===== src/rtl/qar_bus_pkg.sv =====
// Shared types and constants for the QAR-Core memory arbiter.
// State and owner encodings are used by the top level and the pick logic.
package qar_bus_pkg;

  typedef enum logic [1:0] {
    IDLE   = 2'd0,
    BUSY_I = 2'd1,
    BUSY_D = 2'd2
  } state_t;

  typedef enum logic {
    OWNER_I = 1'b0,
    OWNER_D = 1'b1
  } owner_t;

  localparam logic [31:0] DEFAULT_ERR_DATA = 32'hDEAD_BEEF;
  localparam logic [3:0]  STARVE_SAT       = 4'd15;

endpackage


===== src/rtl/qar_arb_pick.sv =====
// Combinational winner selection between the fetch (I) and data (D) ports.
// The starvation guard overrides both the fixed-priority and round-robin modes.
module qar_arb_pick
  import qar_bus_pkg::*;
#(
  parameter int DATA_PRIO  = 1,
  parameter int MAX_STARVE = 4
) (
  input  logic       i_valid,
  input  logic       d_valid,
  input  logic [3:0] starve_cnt,
  input  owner_t     last_owner,
  output logic       grant,
  output owner_t     winner
);

  localparam logic [3:0] STARVE_LIM = 4'(MAX_STARVE);

  always_comb begin
    grant  = i_valid | d_valid;
    winner = OWNER_D;
    if (i_valid && d_valid) begin
      if (starve_cnt >= STARVE_LIM) begin
        winner = OWNER_I;
      end else if (DATA_PRIO != 0) begin
        winner = OWNER_D;
      end else begin
        // Round-robin: hand the memory to whichever port did not use it last.
        winner = (last_owner == OWNER_D) ? OWNER_I : OWNER_D;
      end
    end else if (i_valid) begin
      winner = OWNER_I;
    end
  end

endmodule


===== src/rtl/qar_mem_arbiter.sv =====
// Two-requester arbiter sharing one single-port memory between the fetch and data ports.
// Registered downstream request, combinational completion pass-through, timeout watchdog.
module qar_mem_arbiter
  import qar_bus_pkg::*;
#(
  parameter int          DATA_PRIO  = 1,
  parameter int          MAX_STARVE = 4,
  parameter int          TIMEOUT    = 256,
  parameter logic [31:0] ERR_DATA   = DEFAULT_ERR_DATA
) (
  input  logic        clk,
  input  logic        rst,
  input  logic        i_valid,
  input  logic [31:0] i_addr,
  output logic        i_ready,
  output logic [31:0] i_rdata,
  output logic        i_err,
  input  logic        d_valid,
  input  logic        d_we,
  input  logic [31:0] d_addr,
  input  logic [31:0] d_wdata,
  output logic        d_ready,
  output logic [31:0] d_rdata,
  output logic        d_err,
  output logic        m_valid,
  output logic        m_we,
  output logic [31:0] m_addr,
  output logic [31:0] m_wdata,
  input  logic        m_ready,
  input  logic [31:0] m_rdata
);

  localparam int TW = $clog2(TIMEOUT);
  localparam logic [TW-1:0] TMO_LAST = TW'(TIMEOUT - 1);

  state_t        state;
  owner_t        last_owner;
  logic [3:0]    starve_cnt;
  logic [TW-1:0] tmo_cnt;

  logic   grant;
  owner_t winner;
  logic   busy;
  logic   done_ok;
  logic   done_tmo;
  logic   done;

  qar_arb_pick #(
    .DATA_PRIO  (DATA_PRIO),
    .MAX_STARVE (MAX_STARVE)
  ) u_pick (
    .i_valid    (i_valid),
    .d_valid    (d_valid),
    .starve_cnt (starve_cnt),
    .last_owner (last_owner),
    .grant      (grant),
    .winner     (winner)
  );

  assign busy     = (state == BUSY_I) || (state == BUSY_D);
  assign done_ok  = busy && m_ready;
  assign done_tmo = busy && !m_ready && (tmo_cnt == TMO_LAST);
  assign done     = done_ok || done_tmo;

  // Completion strobes are suppressed while reset is asserted so an aborted
  // request never produces a ready pulse.
  always_comb begin
    i_ready = 1'b0;
    i_err   = 1'b0;
    d_ready = 1'b0;
    d_err   = 1'b0;
    if (!rst && done) begin
      if (state == BUSY_I) begin
        i_ready = 1'b1;
        i_err   = done_tmo;
      end else begin
        d_ready = 1'b1;
        d_err   = done_tmo;
      end
    end
  end

  assign i_rdata = done_tmo ? ERR_DATA : m_rdata;
  assign d_rdata = done_tmo ? ERR_DATA : m_rdata;

  always_ff @(posedge clk) begin
    if (rst) begin
      state      <= IDLE;
      m_valid    <= 1'b0;
      m_we       <= 1'b0;
      m_addr     <= '0;
      m_wdata    <= '0;
      starve_cnt <= '0;
      last_owner <= OWNER_D;
      tmo_cnt    <= '0;
    end else begin
      case (state)
        IDLE: begin
          tmo_cnt <= '0;
          if (grant) begin
            m_valid <= 1'b1;
            if (winner == OWNER_I) begin
              m_we       <= 1'b0;
              m_addr     <= i_addr;
              m_wdata    <= '0;
              starve_cnt <= '0;
              state      <= BUSY_I;
            end else begin
              m_we    <= d_we;
              m_addr  <= d_addr;
              m_wdata <= d_wdata;
              state   <= BUSY_D;
              if (i_valid && (starve_cnt != STARVE_SAT)) begin
                starve_cnt <= starve_cnt + 4'd1;
              end
            end
          end
        end
        BUSY_I, BUSY_D: begin
          // m_* stay frozen until completion; a timeout ends the transfer like a normal one.
          if (done) begin
            m_valid    <= 1'b0;
            last_owner <= (state == BUSY_I) ? OWNER_I : OWNER_D;
            tmo_cnt    <= '0;
            state      <= IDLE;
          end else begin
            tmo_cnt <= tmo_cnt + TW'(1);
          end
        end
        default: begin
          m_valid <= 1'b0;
          state   <= IDLE;
        end
      endcase
    end
  end

endmodule


===== config.mk =====
export PLATFORM = asap7
export DESIGN_NAME = qar_mem_arbiter
export DESIGN_NICKNAME = d
export VERILOG_FILES = /design/src/rtl/qar_bus_pkg.sv /design/src/rtl/qar_arb_pick.sv /design/src/rtl/qar_mem_arbiter.sv
export SDC_FILE = /design/constraint.sdc
export NUM_CORES = 1
export LEC_CHECK = 0
export ABC_AREA = 1
export BUFFER_PORTS_ARGS = -buffer_cell BUFx2_ASAP7_75t_R
export CORE_MARGIN = 1
export CORE_UTILIZATION = 25
export CORNER = BC
export DETAILED_ROUTE_END_ITERATION = 16
export PLACE_DENSITY_LB_ADDON = 0.25
export REMOVE_ABC_BUFFERS = 1
export SYNTH_ARGS = -nofsm -noshare
export SYNTH_HDL_FRONTEND = slang
export SYNTH_SLANG_ARGS = --single-unit
export TNS_END_PERCENT = 5

===== constraint.sdc =====
# times in ps, capacitances in fF
create_clock -name clk -period 250 [get_ports clk]
set_input_delay 12.5 -clock clk [delete_from_list [all_inputs] [get_ports clk]]
set_output_delay 12.5 -clock clk [all_outputs]
set_load 5 [all_outputs]

# ---- Word level (Yosys, flattened, before mapping)
# Cells that the tools add are included.
dict set report op_classes {
  addsub 2
  n_lt_le_gt_ge 1
  eq_ne 7
  n_mux 26
  bitwise 1
  n_reduce_logical 16
}
# cell count
set op_table {}
lappend op_table {{32-bit two-way mux} 3}
lappend op_table {{8-bit case mux with 2 select lines} 1}
lappend op_table {{1-bit two-way mux} 14}
lappend op_table {{8-bit by 1-bit adder with 8-bit output, second input constant} 1}
lappend op_table {{8-bit == test, second input constant} 1}
lappend op_table {{4-bit two-way mux} 2}
lappend op_table {{8-bit two-way mux} 1}
lappend op_table {{1-bit logical AND} 6}
lappend op_table {{2-bit two-way mux} 3}
lappend op_table {{4-bit by 1-bit adder with 4-bit output, second input constant} 1}
lappend op_table {{4-bit by 3-bit >= comparator with 1-bit output, second input constant} 1}
lappend op_table {{2-bit inequality test, second input constant} 2}
lappend op_table {{4-bit inequality test, second input constant} 1}
lappend op_table {{2-bit case mux with 2 select lines} 1}
lappend op_table {{2-bit AND reduction} 2}
lappend op_table {{3-bit AND reduction} 1}
lappend op_table {{2-bit by 1-bit == test with 1-bit output, second input constant} 1}
lappend op_table {{2-bit == test, second input constant} 1}
lappend op_table {{1-bit zero test} 2}
lappend op_table {{2-bit zero test} 1}
lappend op_table {{1-bit logical OR} 2}
lappend op_table {{2-bit by 1-bit inequality test with 1-bit output, second input constant} 1}
lappend op_table {{1-bit case mux with 2 select lines} 1}
lappend op_table {{2-bit nonzero test} 1}
lappend op_table {{2 further kinds} 2}
dict set report word_totals {
  register_bits 80
  output_inout_bits 134
  wordCells 60
}

# ---- Longest topological paths before layout
# Gate-level depths: netlist (run 1).
dict set report logic_depth {
  depth_word 7
  depth_mapped 8
  mapped_depth_nobuf 7
}

# ---- Hierarchy
# Synthesis (run 1) repeated with hierarchy kept, for this count alone.
dict set report hier_totals {
  hier_cells 478
  area_unflattened_um2 62.884
}
# module instances cells_each area_per_inst_um2
set by_module_without_submodules {}
lappend by_module_without_submodules {qar_mem_arbiter 1 474 62.534}
lappend by_module_without_submodules {qar_arb_pick 1 4 0.350}

# ---- Worst setup path before layout (run 1)
# OpenSTA, ideal clock, no wires.
dict set report synth_timing {
  path_kind {register to output}
  from {register state[1]}
  to {output i_rdata[14]}
  arrival_ps 187.4
  path_slack_ps 50.1
  path_stages_with_launch 7
  n_path_buf 1
  cell_sequence {DFFHQNx1 -> XOR2x2 -> NAND2x1 -> NOR2x1 -> INVx1 -> AND2x2 -> BUFx2}
}
dict set report synth_via {
  elab_chain_len 5
  word_cells_on_any_way 6
  classes_between {2 x eq/ne; 1 x mux; 3 x reduce/logical}
}
# item line
set synth_lines {}
lappend synth_lines {{start: declaration} qar_mem_arbiter.sv:36} ;# state_t state;
lappend synth_lines {{start signal: assignment} qar_mem_arbiter.sv:88} ;# state <= IDLE;
lappend synth_lines {{start signal: assignment} qar_mem_arbiter.sv:107} ;# state <= BUSY_I;
lappend synth_lines {{start signal: assignment} qar_mem_arbiter.sv:112} ;# state <= BUSY_D;
lappend synth_lines {{2-bit by 1-bit == test with 1-bit output or 2-bit == test (tied branches)} -}
lappend synth_lines {{1-bit logical OR (*)} qar_mem_arbiter.sv:60} ;# assign busy = (state == BUSY_I) || (state == BUSY_D);
lappend synth_lines {{1-bit logical AND (*) (2 in a row)} qar_mem_arbiter.sv:62} ;# assign done_tmo = busy && !m_ready && (tmo_cnt == TMO_LAST);
lappend synth_lines {{32-bit two-way mux (*)} -}
lappend synth_lines {{end: declaration} qar_mem_arbiter.sv:16} ;# output logic [31:0] i_rdata,
# Every way passes the cells marked *; elsewhere a longest branch is shown, timed or not.

# ---- Worst setup path in the final report (run 1)
dict set report layout_timing {
  from {register state[0]}
  to {output i_rdata[22]}
}
dict set report layout_via {
  elab_chain_len 5
  word_cells_on_any_way 6
  classes_between {2 x eq/ne; 1 x mux; 3 x reduce/logical}
}
# item line
set layout_lines {}
lappend layout_lines {{2-bit by 1-bit == test with 1-bit output or 2-bit == test (tied branches)} -}
lappend layout_lines {{1-bit logical OR (*)} qar_mem_arbiter.sv:60}
lappend layout_lines {{1-bit logical AND (*) (2 in a row)} qar_mem_arbiter.sv:62}
lappend layout_lines {{32-bit two-way mux (*)} qar_mem_arbiter.sv:83} ;# assign i_rdata = done_tmo ? ERR_DATA : m_rdata;
# Marks and branches as above.

==> results of run 1 <==
==> logic make-up (layout without fill, tap and decap cells) <==
| kind of cell | after synthesis | in the layout | synth area share, % |
|---|---|---|---|
| AND/OR/NAND/NOR | 92 | 92 | 14.1 |
| AO/OA/AOI/OAI | 203 | 203 | 32.3 |
| flip-flops | 80 | 80 | 37.4 |
| XOR/XNOR | 6 | 6 | 1.57 |
| buffers and inverters | 156 | 541 | 14.6 |
==> timing repair <==
item                                   CTS  global route
gates resized for setup                  2             1
endpoints found under the hold margin   73             0
setup buffers                            0             3
hold buffers                           160             0
gates cloned                             0             0
setup endpoints to repair               16            16
==> state kept, by name (all words and copies together) (netlist names) <==
register and flops:
tmo_cnt 8, m_valid 1, starve_cnt 4, m_addr 32
m_wdata 32, state 2, m_we 1
==> placed cells by master, fill, tap and decap left out <==
master,count
NOR3x1,4
AND2x2,14
OA21x2,67
BUFx24,3
AOI21x1,6
AOI211x1,2
NAND2x1,12
DFFHQNx2,2
BUFx4,9
NOR2x1,15
INVx5,2
DFFHQNx1,78
NAND3x1,3
OR4x1,1
BUFx4f,1
BUFx6f,1
AND3x1,39
OA211x2,34
INVx3,2
NAND2x2,1
XNOR2x1,1
BUFx2,427
XOR2x2,5
NOR2x2,3
INVx2,2
INVx1,81
OAI21x1,2
BUFx3,13
AO21x1,92
==> path summary, 6_finish.rpt <==
path / start / to / slack [ps] / cells after the start
setup reg to reg: state[1]$_SDFFE_PP0P_ / m_addr[3]$_SDFFE_PP0P_ / 23 / 7
hold reg to reg: m_valid$_SDFFE_PP0P_ / m_valid$_SDFFE_PP0P_ / 45 / 3
hold / removal: d_addr[17] / m_addr[17]$_SDFFE_PP0P_ / 3 / 4
setup / recovery: state[0]$_SDFFE_PP0P_ / i_rdata[22] / 12 / 6
==> where the power goes <==
group / leakage [nW] / internal, mW / switching (mW)
Sequential: 13.0 / 0.609 / 0.0268
Combinational: 41.1 / 0.407 / 0.444
Clock: 1.95 / 0.212 / 0.192
Total: 56.0 / 1.23 / 0.663
==> per-layer routing <==
| layer | vias up | GRT usage (%) | part of all wire, % | wire length (µm) |
|---|---|---|---|---|
| M1 | 2503 | - | - | - |
| M4 | 121 | 4.35 | 13 | 253 |
| M3 | 421 | 14.0 | 44 | 866 |
| M2 | 3162 | 15.3 | 38 | 737 |
| M7 | - | 0 | 0 | 0 |
| M5 | 0 | 2.46 | 4.9 | 95 |
| M6 | 0 | 0 | 0 | 0 |
==> critical path, delay by kind of cell (launching register included) <==
family / cells / cell delay, ps
simple gates: 3 / 52
buf+inv: 2 / 34
xor+xnor: 1 / 32
flops: 1 / 56
==> cell type report <==
type                    count  area, µm²  share of cell area, %
well taps                 116       3.38                   3.54
inverters                  83       3.66                   3.83
multi-input cells         301       29.9                   31.4
repair buffers            442       32.8                   34.4
clock inverters             4      0.350                  0.367
clock buffers              12       1.91                   2.00
flip-flops and latches     80       23.4                   24.5
==> per-stage QoR <==
| step | cell area, µm² | power, mW |
|---|---|---|
| 4_1_cts | 95.1 | 1.90 |
| 2_1_floorplan | 56.9 | 1.21 |
| 3_3_place_gp | 81.2 | 1.42 |
| 6_report | 95.4 | 1.89 |
| 5_1_grt | 95.4 | 1.95 |
| 3_5_place_dp | 81.2 | 1.42 |
==> flow_summary.yaml, run 1 <==
die:
  dieHeight_um: 17.8
  core-area_um2: 246
  ios: 268
  die_x_um: 17.8
  rows: 58
  dieArea_um2: 317
  start_util_pct: 25.3
setup_path:
  path_cells: "XOR2x2, NAND2x1, NOR2x1, INVx2, AND2x2, BUFx2"
  arrival_ps: 226
  critPathLaunchType: "register"
  cp-end-kind: "output port"
  slowest_delay_ps: 56
  critPathMaxFanout: 8
  worstPathRequired_ps: 238
  crit_type: "reg -> out"
  cpMaxStageDelayCell: "DFFHQNx2"
layout:
  fill_cells: 1244
  final_cells: 1038
  antenna_cells: 0
  finish.utilization_pct: 38.8
  drive_gt1_share_pct: 63.6
  areaGrowthSynthToFinish_pct: 53.1
  fin_nets: 1051
sta:
  finalClockSkew_ps: 2.88
  finalHoldViolCount: 0
  setup_viol: 0
  grt_setup_unrepaired: "false"
  post-route-min-period_ps: 238
  period_share_pct: 95.2
  slew_headroom_pct: 62.0
  setup_ws_ps: 12.0
  whs_ps: 2.80
  timing.fmax_ghz: 4.20
  drv_slew: 0
  tightest_slew_ps: 122
  tns_ps: 0
yosys:
  synth_area_leaders: "DFFHQNx1 37%, AO21x1 13%, OA21x2 11%, BUFx2 8.0%, OA211x2 6.4%"
  ys_seq_elements: 80
  netlist_instances: 537
  seq_area_frac_synth_pct: 37.4
  synth_common_cells: "92 x AO21x1, 82 x INVx1, 80 x DFFHQNx1, 68 x BUFx2, 67 x OA21x2"
  synth_area_um2: 62.3
  yosys.area.top_type: "DFFHQNx1"
  avgSynthCellArea_um2: 0.116
  synth_most_common_cell: "AO21x1"
  synth_cell_type_count: 23
  yosys_warnings: 1
  ys.flop_type: "DFFHQNx1"
  async_reset_ff_share_pct: 0
  synth_top_cell_area_share_pct: 37.4
cts:
  clk_latency_ps: 49
  h-tree-depth: 3
  cts_buffers: 9
  clockBufferDepth: 2
  cts_tree: "done"
  root_buffer: "BUFx4"
  path_clk_slew_ps: 20
  cts_sinks: 80
place:
  dpl_worst_slack_ps: 48.7
  dp_hpwl_mm: 1.37
  post-place-cells: 859
  gp_congestion: 0.555
  portBuffers: 267
drt:
  drt_iter0_markers: 101
  wl_mm: 1.95
  first_pass_iters: 3
  vias: 6207
  detail-route-antenna-nets: 0
  viasPerCell: 5.98
  avgRoutedWirePerCell_um: 1.88
  drc_errors: 0
pwr:
  leakage_nw: 56.0
  powerDensity_nw_per_um2: 19800
  vdd_drop_max_mv: 4.48
flow_run:
  maxCapViolCount: 0
global_route:
  grt_pass1_vias: 6102
  grt-ovfl-total: 0
  grt_max_degree: 66
  grt_usage_pct: 7.32
  grt_pass1_wl_mm: 3.00
hold_path:
  hold_path_class: "in -> reg"
outcome:
  status: "completed"
No activity file was read; power rests on OpenSTA's default activity.
==> run 2: changes to the inputs <==
--- a/config.mk
+++ b/config.mk
@@ -10,9 +10,11 @@
 export CORE_MARGIN = 1
 export CORE_UTILIZATION = 25
 export CORNER = BC
+export CTS_BUF_LIST = BUFx16f_ASAP7_75t_R
 export DETAILED_ROUTE_END_ITERATION = 16
 export PLACE_DENSITY_LB_ADDON = 0.25
 export REMOVE_ABC_BUFFERS = 1
+export SETUP_SLACK_MARGIN = 40.0
 export SYNTH_ARGS = -nofsm -noshare
 export SYNTH_HDL_FRONTEND = slang
 export SYNTH_SLANG_ARGS = --single-unit
==> run 2 against run 1 <==
  * Global-route usage is 0.34 points lower
  * Critical path type is now reg -> reg
  * Flip-flop and latch count stayed put
  * Worst hold slack worse by 0.85 ps
  * Wire length is 2.6% lower
  * Sequential share of layout area is 1.5 points higher
  * Core utilization is 2.2 points lower
==> flow_summary.yaml, run 2 (same netlist as run 1, synthesis figures left out) <==
outcome:
  status: "completed"
place:
  gp_congestion: 0.555
  dpl_worst_slack_ps: 48.7
  portBuffers: 267
  place_area_um2: 81.2
  dp_hpwl_mm: 1.37
setup_path:
  critPathLaunchType: "register"
  critPathMaxFanout: 65
  reg2reg_setup_slack_ps: 44
  rr_worst_depth: 5
  worstPathRequired_ps: 283
  crit_type: "reg -> reg"
  arrival_ps: 240
  cp-end-kind: "register"
die:
  dieArea_um2: 317
  rows: 58
  die_x_um: 17.8
  ios: 268
  dieHeight_um: 17.8
  start_util_pct: 25.3
  core-area_um2: 246
sta:
  drv_slew: 0
  setup_ws_ps: 43.5
  grt_setup_unrepaired: "true"
  slew_headroom_pct: 65.2
  finalClockSkew_ps: 2.19
  post-route-min-period_ps: 206
  tns_ps: 0
  timing.fmax_ghz: 4.84
  finalHoldViolCount: 0
  period_share_pct: 82.6
  tightest_slew_ps: 111
  setup_viol: 0
  whs_ps: 1.95
pwr:
  leakage_nw: 54.9
  vdd_drop_max_mv: 7.18
  powerDensity_nw_per_um2: 23100
layout:
  antenna_cells: 0
  final_cell_mix: "295 x BUFx2, 92 x AO21x1, 80 x INVx1, 77 x DFFHQNx1, 67 x OA21x2"
  seqCellArea_um2: 23.4
  finalInstanceArea_um2: 90.1
  final_common_cell: "BUFx2"
  fill_cells: 1214
  largestRegisters: "m_addr x32, m_wdata x32, tmo_cnt x8"
  fin_nets: 945
  areaGrowthSynthToFinish_pct: 44.6
  multi_input_area_um2: 30.1
  finish.utilization_pct: 36.6
  drive_gt1_share_pct: 59.4
global_route:
  grt-ovfl-total: 0
  m3_usage_pct: 12.6
  grt_pass1_vias: 5366
  use_m2_pct: 14.9
  gr-usage-m4_pct: 4.97
  grt.busiest_layer: "M2"
  grt_pass1_wl_mm: 2.83
  grt_usage_pct: 6.98
  grt_max_degree: 66
drt:
  first_pass_iters: 3
  drc_errors: 0
  drt_iter0_markers: 141
  detail-route-antenna-nets: 0
  vias: 5674
  viasPerCell: 6.09
  wl_mm: 1.90
  avgRoutedWirePerCell_um: 2.04
hold_path:
  hold_depth: 3
  hold_path_class: "in -> reg"
cts:
  path_clk_slew_ps: 10
  cts_sinks: 80
  root_buffer: "BUFx16f"
  clk_latency_ps: 37
  cts_tree: "done"
  clockBufferDepth: 2
  cts_buffers: 9
  h-tree-depth: 3
flow_run:
  maxCapViolCount: 0
==> run 2: cell types whose count changed in the layout (fill, tap and decap cells not counted), moves of 3 or more <==
cell,previous run,this run
BUFx16f,0,11
BUFx4,9,0
BUFx2,427,295
BUFx3,13,36
BUFx6f,1,4
==> run 2: layer usage <==
metal	vias to the layer above	part of all wire (%)	wire [µm]
M1	2292	-	-
M2	2847	37	712
M3	412	43	820
M4	123	15	276
M5	0	4.9	93
M6	0	0	0
M7	-	0	0
==> run 2: cell type report <==
| type | count | share of cell area [%] |
|---|---|---|
| clock buffer | 11 | 3.91 |
| tap | 116 | 3.75 |
| sequential | 80 | 25.9 |
| inverter | 83 | 4.08 |
| clock inverter | 5 | 0.453 |
| multi-input combinational | 301 | 33.4 |
| timing repair buffer | 336 | 28.5 |
==> run 2: through the flow <==
step / std cells / total power, mW
6_report: 932 / 2.08
5_1_grt: 932 / 2.14
4_1_cts: 916 / 2.08
3_5_place_dp: 859 / 1.42
3_3_place_gp: 859 / 1.42
2_1_floorplan: 464 / 1.21
==> run 2: worst max-delay path: stages (launching register included) <==
cell and delay, ps:
DFFHQNx2 47, BUFx3 22, NAND2x2 15, NOR2x2 15, BUFx24 23, OA211x2 44
==> run 2: path summary, 6_finish.rpt <==
| check | start | to |
|---|---|---|
| max | state[0]$_SDFFE_PP0P_ | m_wdata[5]$_SDFFE_PP0P_ |
| min reg2reg | m_valid$_SDFFE_PP0P_ | m_valid$_SDFFE_PP0P_ |
| max reg2reg | state[0]$_SDFFE_PP0P_ | m_wdata[5]$_SDFFE_PP0P_ |
| min | d_addr[26] | m_addr[26]$_SDFFE_PP0P_ |
==> run 2: timing repair <==
action,CTS,global route
hold buffers,36,6
pin swaps,1,6
setup endpoints to repair,68,87
setup buffers,5,7
gates cloned,0,3
gates resized for setup,4,27
endpoints found under the hold margin,35,6
==> run 2: where the power goes <==
group / switching [mW] / internal (mW) / total [mW]
combinational: 0.431 / 0.369 / 0.800
sequential: 0.0247 / 0.616 / 0.641
clock: 0.231 / 0.409 / 0.640
==> run 3: changes to the inputs <==
==> constraint.sdc (replaced) <==
# times in ps, capacitances in fF
create_clock -name clk -period 213 [get_ports clk]
set_input_delay 10.65 -clock clk [delete_from_list [all_inputs] [get_ports clk]]
set_output_delay 10.65 -clock clk [all_outputs]
set_load 5 [all_outputs]
==> run 3 against run 2 <==
  * Global-route usage rose by 0.19 points
  * Flip-flop and latch count unchanged
  * Non-clock buffer count grew 29
  * Combinational power rose by 29%
  * Core utilization increased by 1.5 points
  * Worst setup slack lost 34 ps
  * Total power is 19% higher
  * Worst hold slack got worse by 1.1 ps
  * Largest power group unchanged
  * Sequential power increased by 17%
  * Critical endpoint is now i_rdata[2]
  * Critical path type is now reg -> out
  * Die area unchanged
  * Critical path depth up 1
==> flow_summary.yaml, run 3 (same netlist as run 1, synthesis figures left out) <==
outcome:
  status: "completed"
setup_path:
  reg2reg_setup_slack_ps: 25
  cpMaxStageDelayCell: "DFFHQNx1"
  crit_buf_inv: 3
  critPathMaxFanout: 12
  path_cells: "BUFx3, XNOR2x1, NOR2x2, BUFx6f, AO21x1, BUFx2"
  slowest_delay_ps: 44
  critPathLaunchType: "register"
  cp-end-kind: "output port"
  arrival_ps: 193
  crit_type: "reg -> out"
  worstPathRequired_ps: 202
  crit_family: "buffers and inverters"
sta:
  slew_headroom_pct: 77.8
  post-route-min-period_ps: 204
  setup_ws_ps: 9.48
  setup_viol: 0
  drv_slew: 0
  tightest_slew_ps: 71.1
  timing.fmax_ghz: 4.91
  finalClockSkew_ps: 2.99
  finalHoldViolCount: 0
  grt_setup_unrepaired: "true"
  period_share_pct: 95.5
flow_run:
  maxCapViolCount: 0
layout:
  antenna_cells: 0
  finalInstanceArea_um2: 93.9
  final_common_cell: "BUFx2"
  fill_cells: 1266
  seqCellArea_um2: 23.3
  fin_nets: 974
  areaGrowthSynthToFinish_pct: 50.7
  final_cells: 961
  drive_gt1_share_pct: 60.2
  largestRegisters: "m_addr x32, m_wdata x32, tmo_cnt x8"
  multi_input_area_um2: 30.2
  final_cell_mix: "277 x BUFx2, 92 x AO21x1, 82 x INVx1, 79 x DFFHQNx1, 68 x BUFx3"
place:
  dp_hpwl_mm: 1.40
  post-place-cells: 865
  place_area_um2: 82.1
  dpl_worst_slack_ps: 21.0
  gp_congestion: 0.553
  portBuffers: 267
cts:
  cts_sinks: 80
  cts_buffers: 9
  cts_tree: "done"
  h-tree-depth: 3
  clockBufferDepth: 2
  root_buffer: "BUFx16f"
  path_clk_slew_ps: 9
  clk_latency_ps: 38
drt:
  first_pass_iters: 3
  drt_iter0_markers: 133
  drc_errors: 0
  wl_mm: 1.95
  viasPerCell: 6.13
  detail-route-antenna-nets: 0
  avgRoutedWirePerCell_um: 2.03
  vias: 5890
global_route:
  grt_usage_pct: 7.17
  grt_pass1_vias: 5591
  grt_pass1_wl_mm: 2.92
  grt-ovfl-total: 0
  grt_max_degree: 66
hold_path:
  hold_path_class: "in -> reg"
die:
  dieHeight_um: 17.8
  rows: 58
  dieArea_um2: 317
  core-area_um2: 246
  die_x_um: 17.8
  start_util_pct: 25.3
  ios: 268
pwr:
  vdd_drop_max_mv: 6.98
  powerDensity_nw_per_um2: 26300
  leakage_nw: 58.7
==> run 3: cell count changes in the layout (fill, tap and decap cells not counted), sizes merged <==
cell / previous run / this run
BUF: 347 / 375
INV: 88 / 89
==> run 3: cell type report <==
cell class / instances / area share (%)
Multi-Input combinational cell: 301 / 32.1
Sequential cell: 80 / 24.8
Timing Repair Buffer: 365 / 31.7
Inverter: 83 / 3.94
Clock inverter: 6 / 0.419
Clock buffer: 10 / 3.41
Tap cell: 116 / 3.60
==> run 3: tightest hold or removal path, delay by kind of cell <==
kind / cells / cell delay (ps)
AO/OA/AOI/OAI: 2 / 29
buffers and inverters: 1 / 10
==> run 3: layer usage <==
| layer | part of all wire (%) | up-vias | routed length (µm) | GRT usage (%) |
|---|---|---|---|---|
| M7 | 0 | - | 0 | 0 |
| M2 | 40 | 3013 | 772 | 15.8 |
| M4 | 12 | 125 | 241 | 4.15 |
| M6 | 0 | 0 | 0 | 0 |
| M3 | 43 | 403 | 849 | 13.1 |
| M5 | 4.5 | 0 | 88 | 2.30 |
| M1 | - | 2349 | - | - |
==> run 3: worst paths after layout <==
| kind | from | to | cells after the start |
|---|---|---|---|
| hold / removal | d_addr[1] | m_addr[1]$_SDFFE_PP0P_ | 3 |
| setup reg to reg | state[0]$_SDFFE_PP0P_ | tmo_cnt[3]$_SDFFE_PP0P_ | 8 |
| hold reg to reg | m_valid$_SDFFE_PP0P_ | m_valid$_SDFFE_PP0P_ | 3 |
| setup / recovery | state[0]$_SDFFE_PP0P_ | i_rdata[2] | 6 |
==> run 3: repair_timing <==
action                     in CTS  in global routing
setup endpoints to repair     135                142
cloned                          2                  3
resized for setup              65                  9
hold endpoints to repair       35                  0
setup buffers                  14                  5
pin swaps                       9                  7
hold buffers                   56                  0
==> run 3: through the flow <==
| stage | TNS (ps) | power [mW] | utilization, % | hold slack (ps) |
|---|---|---|---|---|
| 6_report | 0 | 2.47 | 38.2 | 0.855 |
| 2_1_floorplan | -9745 | 1.42 | - | 5.38 |
| 3_5_place_dp | 0 | 1.69 | 33.4 | 36.1 |
| 4_1_cts | 0 | 2.44 | 37.5 | 0.0593 |
| 3_3_place_gp | 0 | 1.69 | 33.4 | 36.0 |
| 5_1_grt | 0 | 2.54 | 38.2 | 0.304 |
==> run 3: where the power goes <==
part	leakage, nW	internal, mW	switching [mW]	total [mW]
Combinational	42.2	0.497	0.529	1.03
Clock	3.51	0.437	0.261	0.697
Sequential	12.9	0.723	0.0277	0.751
Total	58.7	1.66	0.818	2.47
